**src/rtl/uart_pkg.sv**
```systemverilog
// uart_pkg: definitions shared by the UART receive path and the future uart_tx.
//   - DATA_BITS                       : payload width of one character
//   - DEFAULT_CLK_FREQ_HZ/_BAUD_RATE  : board defaults (12 MHz core, 115200 baud)
//   - rx_state_e                      : receive FSM state encoding
package uart_pkg;

  localparam int DATA_BITS           = 8;
  localparam int DEFAULT_CLK_FREQ_HZ = 12_000_000;
  localparam int DEFAULT_BAUD_RATE   = 115_200;

  typedef enum logic [2:0] {
    ST_IDLE   = 3'd0,
    ST_START  = 3'd1,
    ST_DATA   = 3'd2,
    ST_PARITY = 3'd3,  // reachable only when UART_RX_PARITY_EN is defined
    ST_STOP   = 3'd4,
    ST_BREAK  = 3'd5
  } rx_state_e;

endpackage

```
**src/rtl/sync_2ff.sv**
```systemverilog
// sync_2ff: two-flop synchroniser for a single asynchronous input.
//   clk       in   destination clock
//   rst_n     in   asynchronous active-low reset
//   d         in   asynchronous input
//   q         out  synchronised output (two clk cycles of latency)
// RESET_VAL sets the value both flops take in reset, so an idle-high line
// does not look like an edge when reset is released.
module sync_2ff #(
  parameter logic RESET_VAL = 1'b0
) (
  input  logic clk,
  input  logic rst_n,
  input  logic d,
  output logic q
);

  logic meta;

  always_ff @(posedge clk or negedge rst_n) begin
    if (!rst_n) begin
      meta <= RESET_VAL;
      q    <= RESET_VAL;
    end else begin
      meta <= d;
      q    <= meta;
    end
  end

endmodule

```
**src/rtl/uart_rx.sv**
```systemverilog
// uart_rx: serial receive front end (8N1, optional even parity).
//   CLK_I         in   core clock
//   RST_N_I       in   asynchronous active-low reset
//   RX_I          in   raw serial line, asynchronous, idle high
//   DATA_O        out  received byte (LSB first on the wire)
//   VALID_O       out  DATA_O holds an unconsumed byte
//   READY_I       in   consumer takes DATA_O when VALID_O && READY_I
//   FRAME_ERR_O   out  one-cycle pulse: stop bit sampled low
//   OVERRUN_O     out  one-cycle pulse: completed byte dropped, slot full
//   BUSY_O        out  high while the FSM is not in IDLE
//   PARITY_ERR_O  out  one-cycle pulse at completion on parity mismatch
//                      (port exists only with UART_RX_PARITY_EN)
// Build option: define UART_RX_PARITY_EN for an 11-bit frame with one even
// parity bit between the data bits and the stop bit.
module uart_rx
  import uart_pkg::*;
#(
  parameter int CLK_FREQ_HZ = DEFAULT_CLK_FREQ_HZ,
  parameter int BAUD_RATE   = DEFAULT_BAUD_RATE
) (
  input  logic                 CLK_I,
  input  logic                 RST_N_I,
  input  logic                 RX_I,
  output logic [DATA_BITS-1:0] DATA_O,
  output logic                 VALID_O,
  input  logic                 READY_I,
  output logic                 FRAME_ERR_O,
  output logic                 OVERRUN_O,
  output logic                 BUSY_O
`ifdef UART_RX_PARITY_EN
  ,
  output logic                 PARITY_ERR_O
`endif
);

  localparam int CLKS_PER_BIT = CLK_FREQ_HZ / BAUD_RATE;
  localparam int CNT_W        = $clog2(CLKS_PER_BIT);
  localparam logic [CNT_W-1:0] BIT_RELOAD  = CNT_W'(CLKS_PER_BIT - 1);
  localparam logic [CNT_W-1:0] HALF_RELOAD = CNT_W'(CLKS_PER_BIT / 2 - 1);
  localparam logic [2:0]       LAST_BIT    = 3'(DATA_BITS - 1);

  if (CLKS_PER_BIT < 8) begin : g_cpb_check
    $error("uart_rx: CLK_FREQ_HZ/BAUD_RATE must be at least 8");
  end

  logic                 rxs;
  rx_state_e            state;
  logic [CNT_W-1:0]     cnt;
  logic [2:0]           bit_idx;
  logic [DATA_BITS-1:0] shreg;
  logic                 strobe;
`ifdef UART_RX_PARITY_EN
  logic                 par_bad;
`endif

  // Line idles high, so the synchroniser resets to 1 to avoid a false start.
  sync_2ff #(.RESET_VAL(1'b1)) u_sync (
    .clk   (CLK_I),
    .rst_n (RST_N_I),
    .d     (RX_I),
    .q     (rxs)
  );

  // Sample point: the down-counter reaching zero. START loads half a bit so
  // every later strobe lands mid-bit.
  assign strobe = (cnt == '0);

  always_ff @(posedge CLK_I or negedge RST_N_I) begin
    if (!RST_N_I) begin
      state       <= ST_IDLE;
      cnt         <= '0;
      bit_idx     <= '0;
      // NOTE: the shift register is reset as well, so DATA_O can never load an X.
      shreg       <= '0;
      DATA_O      <= '0;
      VALID_O     <= 1'b0;
      FRAME_ERR_O <= 1'b0;
      OVERRUN_O   <= 1'b0;
      BUSY_O      <= 1'b0;
`ifdef UART_RX_PARITY_EN
      par_bad      <= 1'b0;
      PARITY_ERR_O <= 1'b0;
`endif
    end else begin
      // NOTE: non-blocking throughout: every branch sees pre-edge values, and a
      // later assignment in this block overrides an earlier default.
      FRAME_ERR_O <= 1'b0;
      OVERRUN_O   <= 1'b0;
`ifdef UART_RX_PARITY_EN
      PARITY_ERR_O <= 1'b0;
`endif

      // Consumer handshake; a completion below may reload the slot instead.
      if (VALID_O && READY_I) VALID_O <= 1'b0;

      if (state != ST_IDLE) cnt <= strobe ? BIT_RELOAD : cnt - 1'b1;

      case (state)
        ST_IDLE: begin
          if (!rxs) begin
            cnt    <= HALF_RELOAD;
            state  <= ST_START;
            BUSY_O <= 1'b1;
          end
        end

        ST_START: begin
          if (strobe) begin
            if (rxs) begin
              // Line went high again by mid start bit: treat as a glitch.
              state  <= ST_IDLE;
              BUSY_O <= 1'b0;
            end else begin
              state   <= ST_DATA;
              bit_idx <= '0;
            end
          end
        end

        ST_DATA: begin
          if (strobe) begin
            shreg[bit_idx] <= rxs;
            if (bit_idx == LAST_BIT) begin
`ifdef UART_RX_PARITY_EN
              state <= ST_PARITY;
`else
              state <= ST_STOP;
`endif
            end else begin
              bit_idx <= bit_idx + 1'b1;
            end
          end
        end

`ifdef UART_RX_PARITY_EN
        ST_PARITY: begin
          if (strobe) begin
            // Even parity: data bits plus parity bit hold an even number of ones.
            par_bad <= rxs ^ (^shreg);
            state   <= ST_STOP;
          end
        end
`endif

        ST_STOP: begin
          if (strobe) begin
            if (rxs) begin
              // Slot is free if empty or being emptied in this same cycle.
              if (!VALID_O || READY_I) begin
                DATA_O  <= shreg;
                VALID_O <= 1'b1;
              end else begin
                OVERRUN_O <= 1'b1;
              end
`ifdef UART_RX_PARITY_EN
              PARITY_ERR_O <= par_bad;
`endif
              state  <= ST_IDLE;
              BUSY_O <= 1'b0;
            end else begin
              FRAME_ERR_O <= 1'b1;
              state       <= ST_BREAK;
            end
          end
        end

        ST_BREAK: begin
          // A held-low line must return high before a new start bit counts.
          if (rxs) begin
            state  <= ST_IDLE;
            BUSY_O <= 1'b0;
          end
        end

        default: begin
          state  <= ST_IDLE;
          BUSY_O <= 1'b0;
        end
      endcase
    end
  end

endmodule

```
**config.mk**
```make
export PLATFORM = ihp-sg13g2
export DESIGN_NAME = uart_rx
export DESIGN_NICKNAME = d
export VERILOG_FILES = /design/src/rtl/uart_pkg.sv /design/src/rtl/sync_2ff.sv /design/src/rtl/uart_rx.sv
export SDC_FILE = /design/constraint.sdc
export NUM_CORES = 1
export LEC_CHECK = 0
export ABC_CLOCK_PERIOD_IN_PS = 1500
export BUFFER_PORTS_ARGS = -buffer_cell sg13g2_buf_2
export CAP_MARGIN = 5
export CORE_ASPECT_RATIO = 1.25
export CORE_MARGIN = 35
export CORE_UTILIZATION = 25
export DETAILED_ROUTE_END_ITERATION = 10
export SLEW_MARGIN = 20
export SYNTH_ARGS = -nofsm -noshare
export SYNTH_HDL_FRONTEND = slang
export SYNTH_SLANG_ARGS = --single-unit
```
**constraint.sdc**
```tcl
create_clock -name CLK_I -period 1.5 [get_ports CLK_I]
set_input_delay 0.375 -clock CLK_I [delete_from_list [all_inputs] [get_ports CLK_I]]
set_output_delay 0.375 -clock CLK_I [all_outputs]
set_load 0.03 [all_outputs]
```
Word level (Yosys, flattened, before mapping)

Cells that the tools add are included.

Register bits: 35
Input port bits: 4
Output and inout bits: 12
Logic and storage cells: 81

Add/subtract/negate cells: 2
Magnitude comparators: 2
Eq/ne operators: 14
Multiplexer cells: 37
Bitwise gates (word level): 1
Reduce and logical (&&, ||, !) cells: 14

Operators by type and width:

| cell                                                               | number |
|---|---|
| 2-to-1 mux 3 bit                                                   | 11 |
| 2-to-1 mux 7 bit                                                   | 4 |
| 2-to-1 mux 1 bit                                                   | 16 |
| case mux 3 bit (5 select lines)                                    | 1 |
| != test 2 bit (second input constant)                              | 7 |
| equality test 3 bit (second input constant)                        | 3 |
| bitwise mux 8 bit                                                  | 1 |
| zero test 7 bit                                                    | 1 |
| subtractor 7 x 1 -> 7 bit (second input constant)                  | 1 |
| case mux 3 bit (2 select lines)                                    | 1 |
| AND reduction 6 bit                                                | 1 |
| AND reduction 5 bit                                                | 1 |
| less-than comparator 3 x 4 -> 1 bit (second input constant)        | 1 |
| != test 2 x 1 -> 1 bit (second input constant)                     | 2 |
| case mux 1 bit (4 select lines)                                    | 1 |
| AND reduction 4 bit                                                | 1 |
| adder 3 x 1 -> 3 bit (second input constant)                       | 1 |
| demux 1 bit (select 3 bit)                                         | 1 |
| equality test 3 x 1 -> 1 bit (second input constant)               | 1 |
| equality test 3 x 2 -> 1 bit (second input constant)               | 1 |
| greater-or-equal comparator 3 x 1 -> 1 bit (second input constant) | 1 |
| zero test 3 bit                                                    | 1 |
| AND reduction 3 bit                                                | 1 |
| nonzero test 3 bit                                                 | 1 |
| 8 further kinds                                                    | 9 |

Depth between registers and ports, before layout

Gate-level depths: netlist (run 1).

Depth after elaboration: 6
Gate-level depth with buffers: 6
Depth with buffers taken out: 4

By module

Synthesis (run 1) repeated with hierarchy kept, for this count alone.

Cell total of the unflattened synthesis: 153
Area, all modules: 3022.7 µm²

By module, submodules not included:

| module   | instances | cells an instance | area an instance (µm²) | seq. area each (µm²) |
|---|---|---|---|---|
| uart_rx  | 1         | 149               | 2910.2                 | 1616.6 |
| sync_2ff | 1         | 4                 | 112.5                  | 98.0 |

Worst setup path before layout (run 1)

No wires, ideal clock.

Path kind: reg2reg
Start point: reg cnt[0]
End point: reg shreg[0]
Setup time: 0.122 ns
Data arrival time: 1.107 ns
Required time: 1.378 ns
Setup slack: 0.271 ns
Stages on the path, launching flop included: 5
Path buffers: 0
Period minus slack after synthesis: 1.229 ns
Cells stage by stage: dfrbpq_1 nor4_2 nand4_1 nor4_1 mux2_1

Word-level cells in the longest chain between the ends: 2

RTL lines:

| item                            | line           | text |
|---|---|---|
| from (decl)                     | uart_rx.sv:48  | `logic [CNT_W-1:0] cnt;` |
| from (signal assigned)          | uart_rx.sv:96  | `if (state != ST_IDLE) cnt <= strobe ? BIT_RELOAD : cnt - 1'b1;` |
| zero test 7 bit                 | uart_rx.sv:66  | `assign strobe = (cnt == '0);` |
| AND reduction 2 bit (no line)   | n/a            |  |
| to (signal, indexed assignment) | uart_rx.sv:122 | `shreg[bit_idx] <= rxs;` |
| to (decl)                       | uart_rx.sv:50  | `logic [DATA_BITS-1:0] shreg;` |

Every way passes these cells.
A chain may end at the register's enable or synchronous reset.

Final worst setup path (run 1)

Start point: reg cnt[0]
End point: reg DATA_O[0]

Word-level cells in the longest chain between the ends: 2

RTL lines:

| item                          | line           | text |
|---|---|---|
| zero test 7 bit               | uart_rx.sv:66  |  |
| AND reduction 4 bit (no line) | n/a            |  |
| to (signal assigned)          | uart_rx.sv:150 | `DATA_O <= shreg;` |
| to (decl)                     | uart_rx.sv:24  | `output logic [DATA_BITS-1:0] DATA_O,` |

Every way passes these cells.

==> results.yml, run 1 <==
yosys:
  netlist_instances: 154
  synth_sequential_area_ratio: 0.583
  largest_family_of_logic_cells_by_synthesized_area: "simple AND/OR/NAND/NOR gates"
  post_synth_num_cell_types: 25
  synth.avg_cell_area_sq_um: 19.1
  synth_compound_gate_area_share: 0.0783
  yosysWarnings: 1
  synthSimpleGateAreaFrac: 0.202
  number_of_synthesized_register_bits: 35
  muxShareOfSynthArea: 0.105
  synth-xor-area-share: 0
  syn-cell-area_sq_mm: 0.00294
  synthesis.nets: 158
setup_path:
  setup.worst_path.end_class: "register"
  slowest_stage: "sg13g2_nor4_2"
  timing.critical_path.cells: "nor4_2, nand4_1, nor2b_1, buf_2, mux2_1"
  wp_buf_inv: 1
  critPathArrivalTime_ps: 1410
  critPathMaxFanout: 8
  slowest_delay_ps: 280
  crit_path_start_kind: "register"
  timing_worst_setup_path_type: "register to register"
  critPathRequiredTime_ps: 1600
  cpLargestDelayFamily: "simple AND/OR/NAND/NOR gates"
place:
  dp_hpwl_mm: 3.78
  gp_routability_congestion: 0.492
  buffer_ports.inserted: 15
  pre_cts_ws_ps: 195
die:
  well_tap_count: 0
  chipWidth_microns: 167
  die_height_microns: 191
  core-area_sq_mm: 0.0114
  design.portCount: 16
  die-area_sq_mm: 0.0319
  rows: 31
  initial_core_util: 0.259
grt:
  grt_antenna_before_repair: 0
  track_usage: 0.0215
  grt_start_max_net_pins: 9
  grt_pass1_wl_mm: 7.50
  number_of_global_route_vias_before_repair: 1214
  grt_overflow_total: 0
timing:
  drv_fanout: 0
  postLayoutSetupSlackWorst_ps: 196
  timing_max_transition_violations_final: 0
  worstMarginPinSlew_ps: 427
  min_period_over_period: 0.869
  grt_setup_unrepaired: "false"
  finalSetupViolCount: 0
  maxSlewHeadroom: 0.830
  finalWorstPathRequiredPeriod_ps: 1300
  finalHoldViolCount: 0
  clock_skew_ps: 7.22
  totalNegativeSetupSlack_ps: 0
  fmaxAchievable_ghz: 0.767
cells_and_area:
  area_occupied_by_multi_input_gates_sq_mm: 0.00113
  area.growth.synth_to_final_pct: 12.8
  post_route_cells_drive_above_1_share: 0.155
  num-nets-final: 195
  antenna_cells_inserted: 0
  fillers: 764
  layout.area.seq_sq_mm: 0.00171
power:
  power_leakage_nw: 514
  cellPowerDensity_mw_per_mm2: 659
  power_mw: 2.19
  vdd_ir_drop_max_mv: 4.20
detailed_routing:
  finalWirelength_mm: 4.79
  detail_route.first_pass.iterations: 4
  drcViolationCount: 0
  top_signal_layer_used: "Metal4"
  dr_total_vias: 1215
  avgRoutedWirePerCell_microns: 24.7
  drt_first_iter_violations: 39
  drt.antenna.violating_nets: 0
  metal4_wire_len_microns: 192
  drt-vias-per-instance: 6.26
  detailroute.wirelength.metal3_mm: 2.06
  wirelength_metal2_mm: 2.55
clock_network:
  clk-insertion-delay-late_ps: 220
  cts_setup_buffers: 0
  cts.path.max_buffers: 2
  cts-htree-levels: 3
  clock_tree_from_tritoncts: "built"
  cts.hold.buffers_added: 0
  cts-buffers-inserted: 9
  ctsRootBufferMaster: "sg13g2_buf_4"
  cts.reportedPaths.clkPinSlew_ps: 40
  cts.repair.resized: 0
  clock_sink_count: 35
worst_hold_path:
  min-delay-path-class: "register to register"
run_status:
  result_of_the_run: "finished, final reports clean"
job:
  cap_viol_max_count: 0
[power breakdown]
group	internal (mW)	switching (mW)
clock	0.229	0.215
sequential	1.40	0.0750
combinational	0.116	0.156
[state kept, by name, indices dropped and copies added, names as in the netlist]
name,count
DATA_O,8
shreg,8
cnt,7
bit_idx,3
state,3
BUSY_O,1
FRAME_ERR_O,1
OVERRUN_O,1
VALID_O,1
u_sync.meta,1
u_sync.q,1
[layer usage]
metal,vias to the layer above,track usage
Metal3,33,0.0325
Metal1,665,-
Metal2,517,0.0552
Metal5,-,0
Metal4,0,0.000833
[Yosys cell counts (all sizes together)]
cell type,instances,area (sq um)
buf,8,59.9
dfrbpq,35,1710
or3,1,12.7
nor2b,4,36.3
a21oi,4,36.3
nand4,6,65.3
nor4,7,87.1
o21ai,14,127
nor2,13,94.3
a21o,1,12.7
or2,1,9.07
and3,2,25.4
nor3,5,45.4
and2,2,18.1
nand2,12,87.1
a22oi,5,54.2
mux2,17,310
or4,2,30.8
inv,6,32.7
nand3,8,72.6
nand2b,1,9.07
[layout make-up]
cell class / count / area share
Clock buffer: 9 / 0.0394
Clock inverter: 5 / 0.00820
Inverter: 6 / 0.00984
Multi-Input combinational cell: 105 / 0.342
Sequential cell: 35 / 0.517
Timing Repair Buffer: 34 / 0.0842
[worst register-to-register path, delay by kind of cell, from the launching register on]
kind / cells / stage delay [ps]
buf+inv: 1 / 160
flops: 1 / 230
mux: 1 / 180
simple gates: 3 / 600
[worst paths after layout]
kind	startpoint	endpoint	slack, ps	depth (start not counted)
worst min register to register	u_sync.meta	u_sync.q	200	0
worst max register to register	cnt[0]	DATA_O[0]	200	5
worst min-delay path	u_sync.meta	u_sync.q	200	0
worst max-delay path	cnt[0]	DATA_O[0]	200	5
min in group asynchronous	RST_N_I	VALID_O	380	1
max in group asynchronous	RST_N_I	cnt[0]	750	3
[cells by family after synthesis]
| family | after synthesis |
|---|---|
| AOI/OAI and AO/OA | 24 |
| buffers and inverters | 14 |
| DFF | 35 |
| muxes | 17 |
| and+or+nand+nor | 64 |
[per-stage QoR]
stage,hold WS [ps],std cells,utilization,instance area [sq um]
4_1_cts,198,194,0.292,3320
6_report,196,194,0.292,3320
3_3_place_gp,185,180,0.278,3160
5_1_grt,200,194,0.292,3320
2_1_floorplan,184,154,-,2940
3_5_place_dp,186,180,0.278,3160
[cell usage in the layout (no fill, tap or decap)]
cell type and n:
sg13g2_inv_1 11, sg13g2_a21oi_1 4, sg13g2_and2_1 2, sg13g2_nand2_1 12, sg13g2_nor4_2 1, sg13g2_buf_1 16
sg13g2_nor2b_1 4, sg13g2_nor4_1 6, sg13g2_mux2_1 16, sg13g2_or4_1 1, sg13g2_nand2b_1 1, sg13g2_or2_1 1
sg13g2_nand3_1 8, sg13g2_and3_1 2, sg13g2_nor2_1 13, sg13g2_buf_2 18, sg13g2_nand4_1 6, sg13g2_buf_4 9
sg13g2_dfrbpq_1 35, sg13g2_or4_2 1, sg13g2_mux2_2 1, sg13g2_o21ai_1 14, sg13g2_a22oi_1 5, sg13g2_or3_1 1
sg13g2_a21o_1 1, sg13g2_nor3_1 5
No activity file was read; power rests on OpenSTA's default activity.
==> inputs of run 2 (changes only) <==
--- a/config.mk
+++ b/config.mk
@@ -15,4 +15,5 @@
 export SLEW_MARGIN = 20
 export SYNTH_ARGS = -nofsm -noshare
 export SYNTH_HDL_FRONTEND = slang
+export SYNTH_HIERARCHICAL = 1
 export SYNTH_SLANG_ARGS = --single-unit
==> run 2 against run 1 <==
  * Area after synthesis is 2.8% higher
  * Cell count down 3.6%
  * Critical path depth decreased by 1
  * Worst hold slack hardly changed
  * Wire length rose by 1.6%
  * Sequential power barely moved
  * Die area grew 1.7%
  * Clock power hardly changed
  * Worst setup slack gained 70 ps
  * Fmax is 5.7% higher
  * Highest routed layer unchanged
  * Critical endpoint is now DATA_O[7]
==> results.yml, run 2 <==
run_status:
  result_of_the_run: "finished, final reports clean"
yosys:
  synthesis.nets: 157
  synth_sequential_area_ratio: 0.567
  netlist_instances: 153
  synth_area_leader_cell: "sg13g2_dfrbpq_1"
  post_synth_num_cell_types: 31
  synth_top_cells_by_area: "sg13g2_dfrbpq_1, sg13g2_mux2_1, sg13g2_o21ai_1"
  synth.avg_cell_area_sq_um: 19.8
  post-synth-top-count-cell: "sg13g2_dfrbpq_1"
  yosysWarnings: 4
  syn-cell-area_sq_mm: 0.00302
  muxShareOfSynthArea: 0.0960
  largest_family_of_logic_cells_by_synthesized_area: "simple AND/OR/NAND/NOR gates"
  synth-xor-area-share: 0
  synthSimpleGateAreaFrac: 0.197
  synth.top_cell.area_share: 0.567
  number_of_synthesized_register_bits: 35
  synth_compound_gate_area_share: 0.0834
  yosys-top-cells-count: "sg13g2_dfrbpq_1, sg13g2_mux2_1, sg13g2_o21ai_1"
  synth_top_flop_cell: "sg13g2_dfrbpq_1"
cells_and_area:
  num-nets-final: 188
  most-common-layout-cells: "sg13g2_dfrbpq_1, sg13g2_mux2_1, sg13g2_buf_2"
  antenna_cells_inserted: 0
  fillers: 773
  post_route_cells_drive_above_1_share: 0.176
  layout_commonest_cell: "sg13g2_dfrbpq_1"
  layout.area.seq_sq_mm: 0.00171
  area_occupied_by_multi_input_gates_sq_mm: 0.00114
  largestRegisters: "DATA_O x8, shreg x8, cnt x7"
  area.growth.synth_to_final_pct: 8.76
timing:
  finalWorstPathRequiredPeriod_ps: 1230
  drv_fanout: 0
  fin_worst_hold_slack_ps: 195
  timing_max_transition_violations_final: 0
  finalHoldViolCount: 0
  totalNegativeSetupSlack_ps: 0
  grt_setup_unrepaired: "false"
  finalSetupViolCount: 0
  min_period_over_period: 0.823
  maxSlewHeadroom: 0.826
  worstMarginPinSlew_ps: 435
  clock_skew_ps: 5.45
  fmaxAchievable_ghz: 0.810
power:
  cellPowerDensity_mw_per_mm2: 663
  vdd_ir_drop_max_mv: 5.83
  power_leakage_nw: 524
clock_network:
  cts_setup_buffers: 0
  cts-buffers-inserted: 9
  clk-insertion-delay-late_ps: 220
  cts.path.max_buffers: 2
  clock_tree_from_tritoncts: "built"
  cts-htree-levels: 3
  ctsRootBufferMaster: "sg13g2_buf_4"
  clock_sink_count: 35
  cts.hold.buffers_added: 0
  cts.repair.resized: 0
  cts.reportedPaths.clkPinSlew_ps: 40
die:
  well_tap_count: 0
  die_height_microns: 193
  core-area_sq_mm: 0.0115
  initial_core_util: 0.263
  chipWidth_microns: 168
  die-area_sq_mm: 0.0325
  rows: 31
  design.portCount: 16
grt:
  grt_pass1_wl_mm: 7.58
  grt_antenna_before_repair: 0
  number_of_global_route_vias_before_repair: 1207
  grt_overflow_total: 0
  track_usage: 0.0211
  grt_start_max_net_pins: 9
worst_hold_path:
  hold_depth: 0
  whs_endpoint: "u_sync/q"
  min-delay-path-class: "register to register"
  holdCritStartpoint: "u_sync/meta"
setup_path:
  crit_path_start_kind: "register"
  critPathMaxFanout: 8
  critical_path.reg2reg.startpoint: "cnt[4]"
  r2r_end: "DATA_O[7]"
  critPathArrivalTime_ps: 1340
  r2r_setup_slack_ps: 270
  slowest_delay_ps: 320
  r2r_cells: 4
  setup.worst_path.end_class: "register"
  critPathRequiredTime_ps: 1610
  timing.critical_path.cells: "nor4_2, and2_2, and4_1, mux2_1"
  timing_worst_setup_path_type: "register to register"
  slowest_stage: "sg13g2_and4_1"
detailed_routing:
  detail_route.first_pass.iterations: 4
  drt-vias-per-instance: 6.15
  drcViolationCount: 0
  avgRoutedWirePerCell_microns: 26.0
  drt.antenna.violating_nets: 0
  finalWirelength_mm: 4.87
  dr_total_vias: 1150
  drt_first_iter_violations: 54
place:
  buffer_ports.inserted: 15
  dp_hpwl_mm: 3.81
  gp_routability_congestion: 0.466
job:
  cap_viol_max_count: 0
## run 2: changes by cell type after synthesis, sizes merged, moves of 3 or more
cell | before | now
nand2b | 1 | 6
nor4 | 7 | 3
a22oi | 5 | 2
nand2 | 12 | 9
nor2 | 13 | 10
nor3 | 5 | 8
## run 2: cells by family (layout without fill, tap and decap cells)
group / count (synthesis) / count (layout)
muxes: 16 / 16
DFF: 35 / 35
AOI/OAI and AO/OA: 25 / 25
and+or+nand+nor: 62 / 62
buffers and inverters: 15 / 49
## run 2: how the worst max path moves through the flow
stage | cells past startpoint | endpoint | from
after floorplan | 5 | DATA_O[0] | cnt[4]
after global placement | 4 | DATA_O[1] | cnt[4]
after detailed placement | 4 | DATA_O[1] | cnt[4]
after CTS | 4 | DATA_O[1] | cnt[4]
after global routing | 4 | DATA_O[1] | cnt[4]
final | 4 | DATA_O[7] | cnt[4]
## run 2: layer usage
metal	vias up	global-route usage	routed length [microns]	part of all wire
Metal1	640	-	-	-
Metal2	496	0.0535	2810	0.58
Metal3	14	0.0332	2000	0.41
Metal4	0	0	63	0.013
Metal5	-	0	0	0
## run 2: critical path, delay by kind of cell (launching register included)
family | cells | cell delay [ps]
muxes | 1 | 210
and+or+nand+nor | 3 | 700
DFF | 1 | 220
## run 2: cell type report
cell class                 instances  area share
sequential                        35       0.522
multi-input combinational        103       0.347
clock buffer                       9      0.0397
inverter                           6      0.0110
clock inverter                     5     0.00828
timing repair buffer              29      0.0728
## run 2: power breakdown
group / internal [mW] / switching, mW
clock: 0.229 / 0.216
sequential: 1.40 / 0.0775
combinational: 0.113 / 0.147
## run 2: metrics by stage
step	instances	setup WS, ps	total power, mW	cell area [sq um]	util
CTS	187	246	2.20	3290	0.287
global route	187	166	2.28	3290	0.287
detailed placement	173	247	1.75	3130	0.273
finish	187	266	2.18	3290	0.287
floorplan	153	455	1.67	3020	-
global placement	173	297	1.73	3130	0.273
==> inputs of run 3 (changes only) <==
--- a/config.mk
+++ b/config.mk
@@ -5,7 +5,8 @@
 export SDC_FILE = /design/constraint.sdc
 export NUM_CORES = 1
 export LEC_CHECK = 0
-export ABC_CLOCK_PERIOD_IN_PS = 1500
+export ABC_AREA = 1
+export ABC_CLOCK_PERIOD_IN_PS = 1300
 export BUFFER_PORTS_ARGS = -buffer_cell sg13g2_buf_2
 export CAP_MARGIN = 5
 export CORE_ASPECT_RATIO = 1.25
==> constraint.sdc (replaced) <==
create_clock -name CLK_I -period 1.3 [get_ports CLK_I]
set_input_delay 0.325 -clock CLK_I [delete_from_list [all_inputs] [get_ports CLK_I]]
set_output_delay 0.325 -clock CLK_I [all_outputs]
set_load 0.03 [all_outputs]
==> run 3 against run 2 <==
  * Critical path depth grew 5
  * Power increased by 27%
  * Sequential share of layout area down 2.6 points
  * Wire length up 1.7%
  * Non-clock buffer count increased by 9
  * Design area grew 5.4%
  * Critical endpoint is now bit_idx[1]
==> results.yml, run 3 <==
clock_network:
  clock_tree_from_tritoncts: "built"
  cts-buffers-inserted: 9
  cts.hold.buffers_added: 0
  cts-htree-levels: 3
  clock_sink_count: 35
  clk-insertion-delay-late_ps: 230
  cts.reportedPaths.clkPinSlew_ps: 40
  ctsRootBufferMaster: "sg13g2_buf_4"
  cts.path.max_buffers: 2
yosys:
  synth_area_leader_cell: "sg13g2_dfrbpq_1"
  number_of_synthesized_register_bits: 35
  synth_sequential_area_ratio: 0.566
  netlist_instances: 197
  post_synth_num_cell_types: 21
  post-synth-top-count-cell: "sg13g2_nand2_1"
  synthesis.nets: 201
  synth.top_cell.area_share: 0.566
  syn-cell-area_sq_mm: 0.00303
  synth.avg_cell_area_sq_um: 15.4
  yosysWarnings: 4
  synth_top_flop_cell: "sg13g2_dfrbpq_1"
  yosys-top-cells-count: "sg13g2_nand2_1, sg13g2_dfrbpq_1, sg13g2_o21ai_1"
  synth_top_cells_by_area: "sg13g2_dfrbpq_1, sg13g2_nand2_1, sg13g2_o21ai_1"
power:
  power_leakage_nw: 513
  cellPowerDensity_mw_per_mm2: 801
  vdd_ir_drop_max_mv: 9.87
grt:
  number_of_global_route_vias_before_repair: 1348
  grt_start_max_net_pins: 9
  grt_antenna_before_repair: 0
  grt_overflow_total: 0
  track_usage: 0.0219
  grt_pass1_wl_mm: 7.77
cells_and_area:
  postLayoutCellArea_sq_mm: 0.00347
  fillers: 790
  post_route_cells_drive_above_1_share: 0.163
  post-route-util: 0.301
  num-nets-final: 246
  largestRegisters: "DATA_O x8, shreg x8, cnt x7"
  area.growth.synth_to_final_pct: 14.3
  most-common-layout-cells: "sg13g2_nand2_1, sg13g2_dfrbpq_1, sg13g2_inv_1"
  layout_commonest_cell: "sg13g2_nand2_1"
  antenna_cells_inserted: 0
place:
  buffer_ports.inserted: 15
  dp_hpwl_mm: 3.72
  pre_cts_ws_ps: 75.5
  placed_area_sq_mm: 0.00325
  gp_routability_congestion: 0.473
timing:
  maxSlewHeadroom: 0.914
  drv_fanout: 0
  finalHoldViolCount: 0
  totalNegativeSetupSlack_ps: 0
  grt_setup_unrepaired: "true"
  finalWorstPathRequiredPeriod_ps: 1180
  min_period_over_period: 0.911
  postLayoutSetupSlackWorst_ps: 116
  finalSetupViolCount: 0
  clock_skew_ps: 5.79
  fin_worst_hold_slack_ps: 196
  timing_max_transition_violations_final: 0
  fmaxAchievable_ghz: 0.844
  worstMarginPinSlew_ps: 215
detailed_routing:
  drt-vias-per-instance: 5.50
  drt_first_iter_violations: 78
  finalWirelength_mm: 4.96
  avgRoutedWirePerCell_microns: 20.2
  dr_total_vias: 1348
  drcViolationCount: 0
  drt.antenna.violating_nets: 0
  wirelength_metal2_mm: 2.61
  detail_route.first_pass.iterations: 4
  detailroute.wirelength.metal3_mm: 2.21
  metal4_wire_len_microns: 133
die:
  well_tap_count: 0
  die-area_sq_mm: 0.0325
  rows: 31
  core-area_sq_mm: 0.0115
  design.portCount: 16
  chipWidth_microns: 169
  die_height_microns: 193
  initial_core_util: 0.263
setup_path:
  critPathArrivalTime_ps: 1290
  critPathRequiredTime_ps: 1410
  critPathMaxFanout: 5
  timing_worst_setup_path_type: "register to register"
  slowest_stage: "sg13g2_dfrbpq_1"
  timing.critical_path.cells: "inv_1, nand3_1, inv_1, o21ai_1, nor2b_1, a21oi_1, nand2_1, nand2_1, nand2_1"
  timing.critical_path.mode_cell: "sg13g2_nand2_1"
  setup.worst_path.end_class: "register"
  crit_path_start_kind: "register"
  slowest_delay_ps: 210
run_status:
  result_of_the_run: "finished, final reports clean"
worst_hold_path:
  min-delay-path-class: "primary input to register"
job:
  cap_viol_max_count: 0
==> run 3: area by class of cell <==
type                            instances  area, sq um  area share
Inverter                               25          147      0.0424
Multi-Input combinational cell        133         1110       0.320
Timing Repair Buffer                   38          332      0.0958
Clock inverter                          5         27.2     0.00785
Sequential cell                        35         1720       0.496
Clock buffer                            9          131      0.0377
==> run 3: stage by stage <==
stage	cells	power, mW
after floorplan	197	2.09
after global placement	224	2.24
after detailed placement	224	2.24
after CTS	238	2.78
after global routing	245	2.93
final	245	2.78
==> run 3: kinds of logic after synthesis <==
kind of cell	after synthesis	share of synthesized area
AO/OA/AOI/OAI	28	0.0868
buffers and inverters	29	0.0682
flip-flops	35	0.566
AND/OR/NAND/NOR	105	0.279
==> run 3: critical path, delay by kind of cell, from the launching register on <==
family,cells,cell delay [ps]
and+or+nand+nor,5,420
AOI/OAI and AO/OA,2,270
buffers and inverters,2,160
DFF,1,210
==> run 3: final timing paths <==
kind	startpoint	end	slack, ps	cells after the start
setup / recovery	state[2]	bit_idx[1]	120	9
hold / removal	RX_I	u_sync/meta	200	2
setup reg to reg	state[2]	bit_idx[1]	120	9
hold reg to reg	u_sync/meta	u_sync/q	200	0
max in group asynchronous	RST_N_I	OVERRUN_O	660	3
min in group asynchronous	RST_N_I	u_sync/meta	310	1
==> run 3: what timing repair did <==
action / in CTS / in global routing
setup buffers: 0 / 7
setup endpoints to repair: 0 / 12
resized for setup: 0 / 4
==> run 3: power by group <==
group | internal, mW | switching [mW] | total [mW]
registers | 1.65 | 0.0608 | 1.71
logic | 0.195 | 0.345 | 0.540
clock network | 0.265 | 0.262 | 0.527
==> run 3: metal layers <==
metal,up-vias,GRT usage,share of wire
Metal4,0,0,0.027
Metal5,-,0,0
Metal3,21,0.0346,0.45
Metal2,569,0.0552,0.53
Metal1,758,-,-
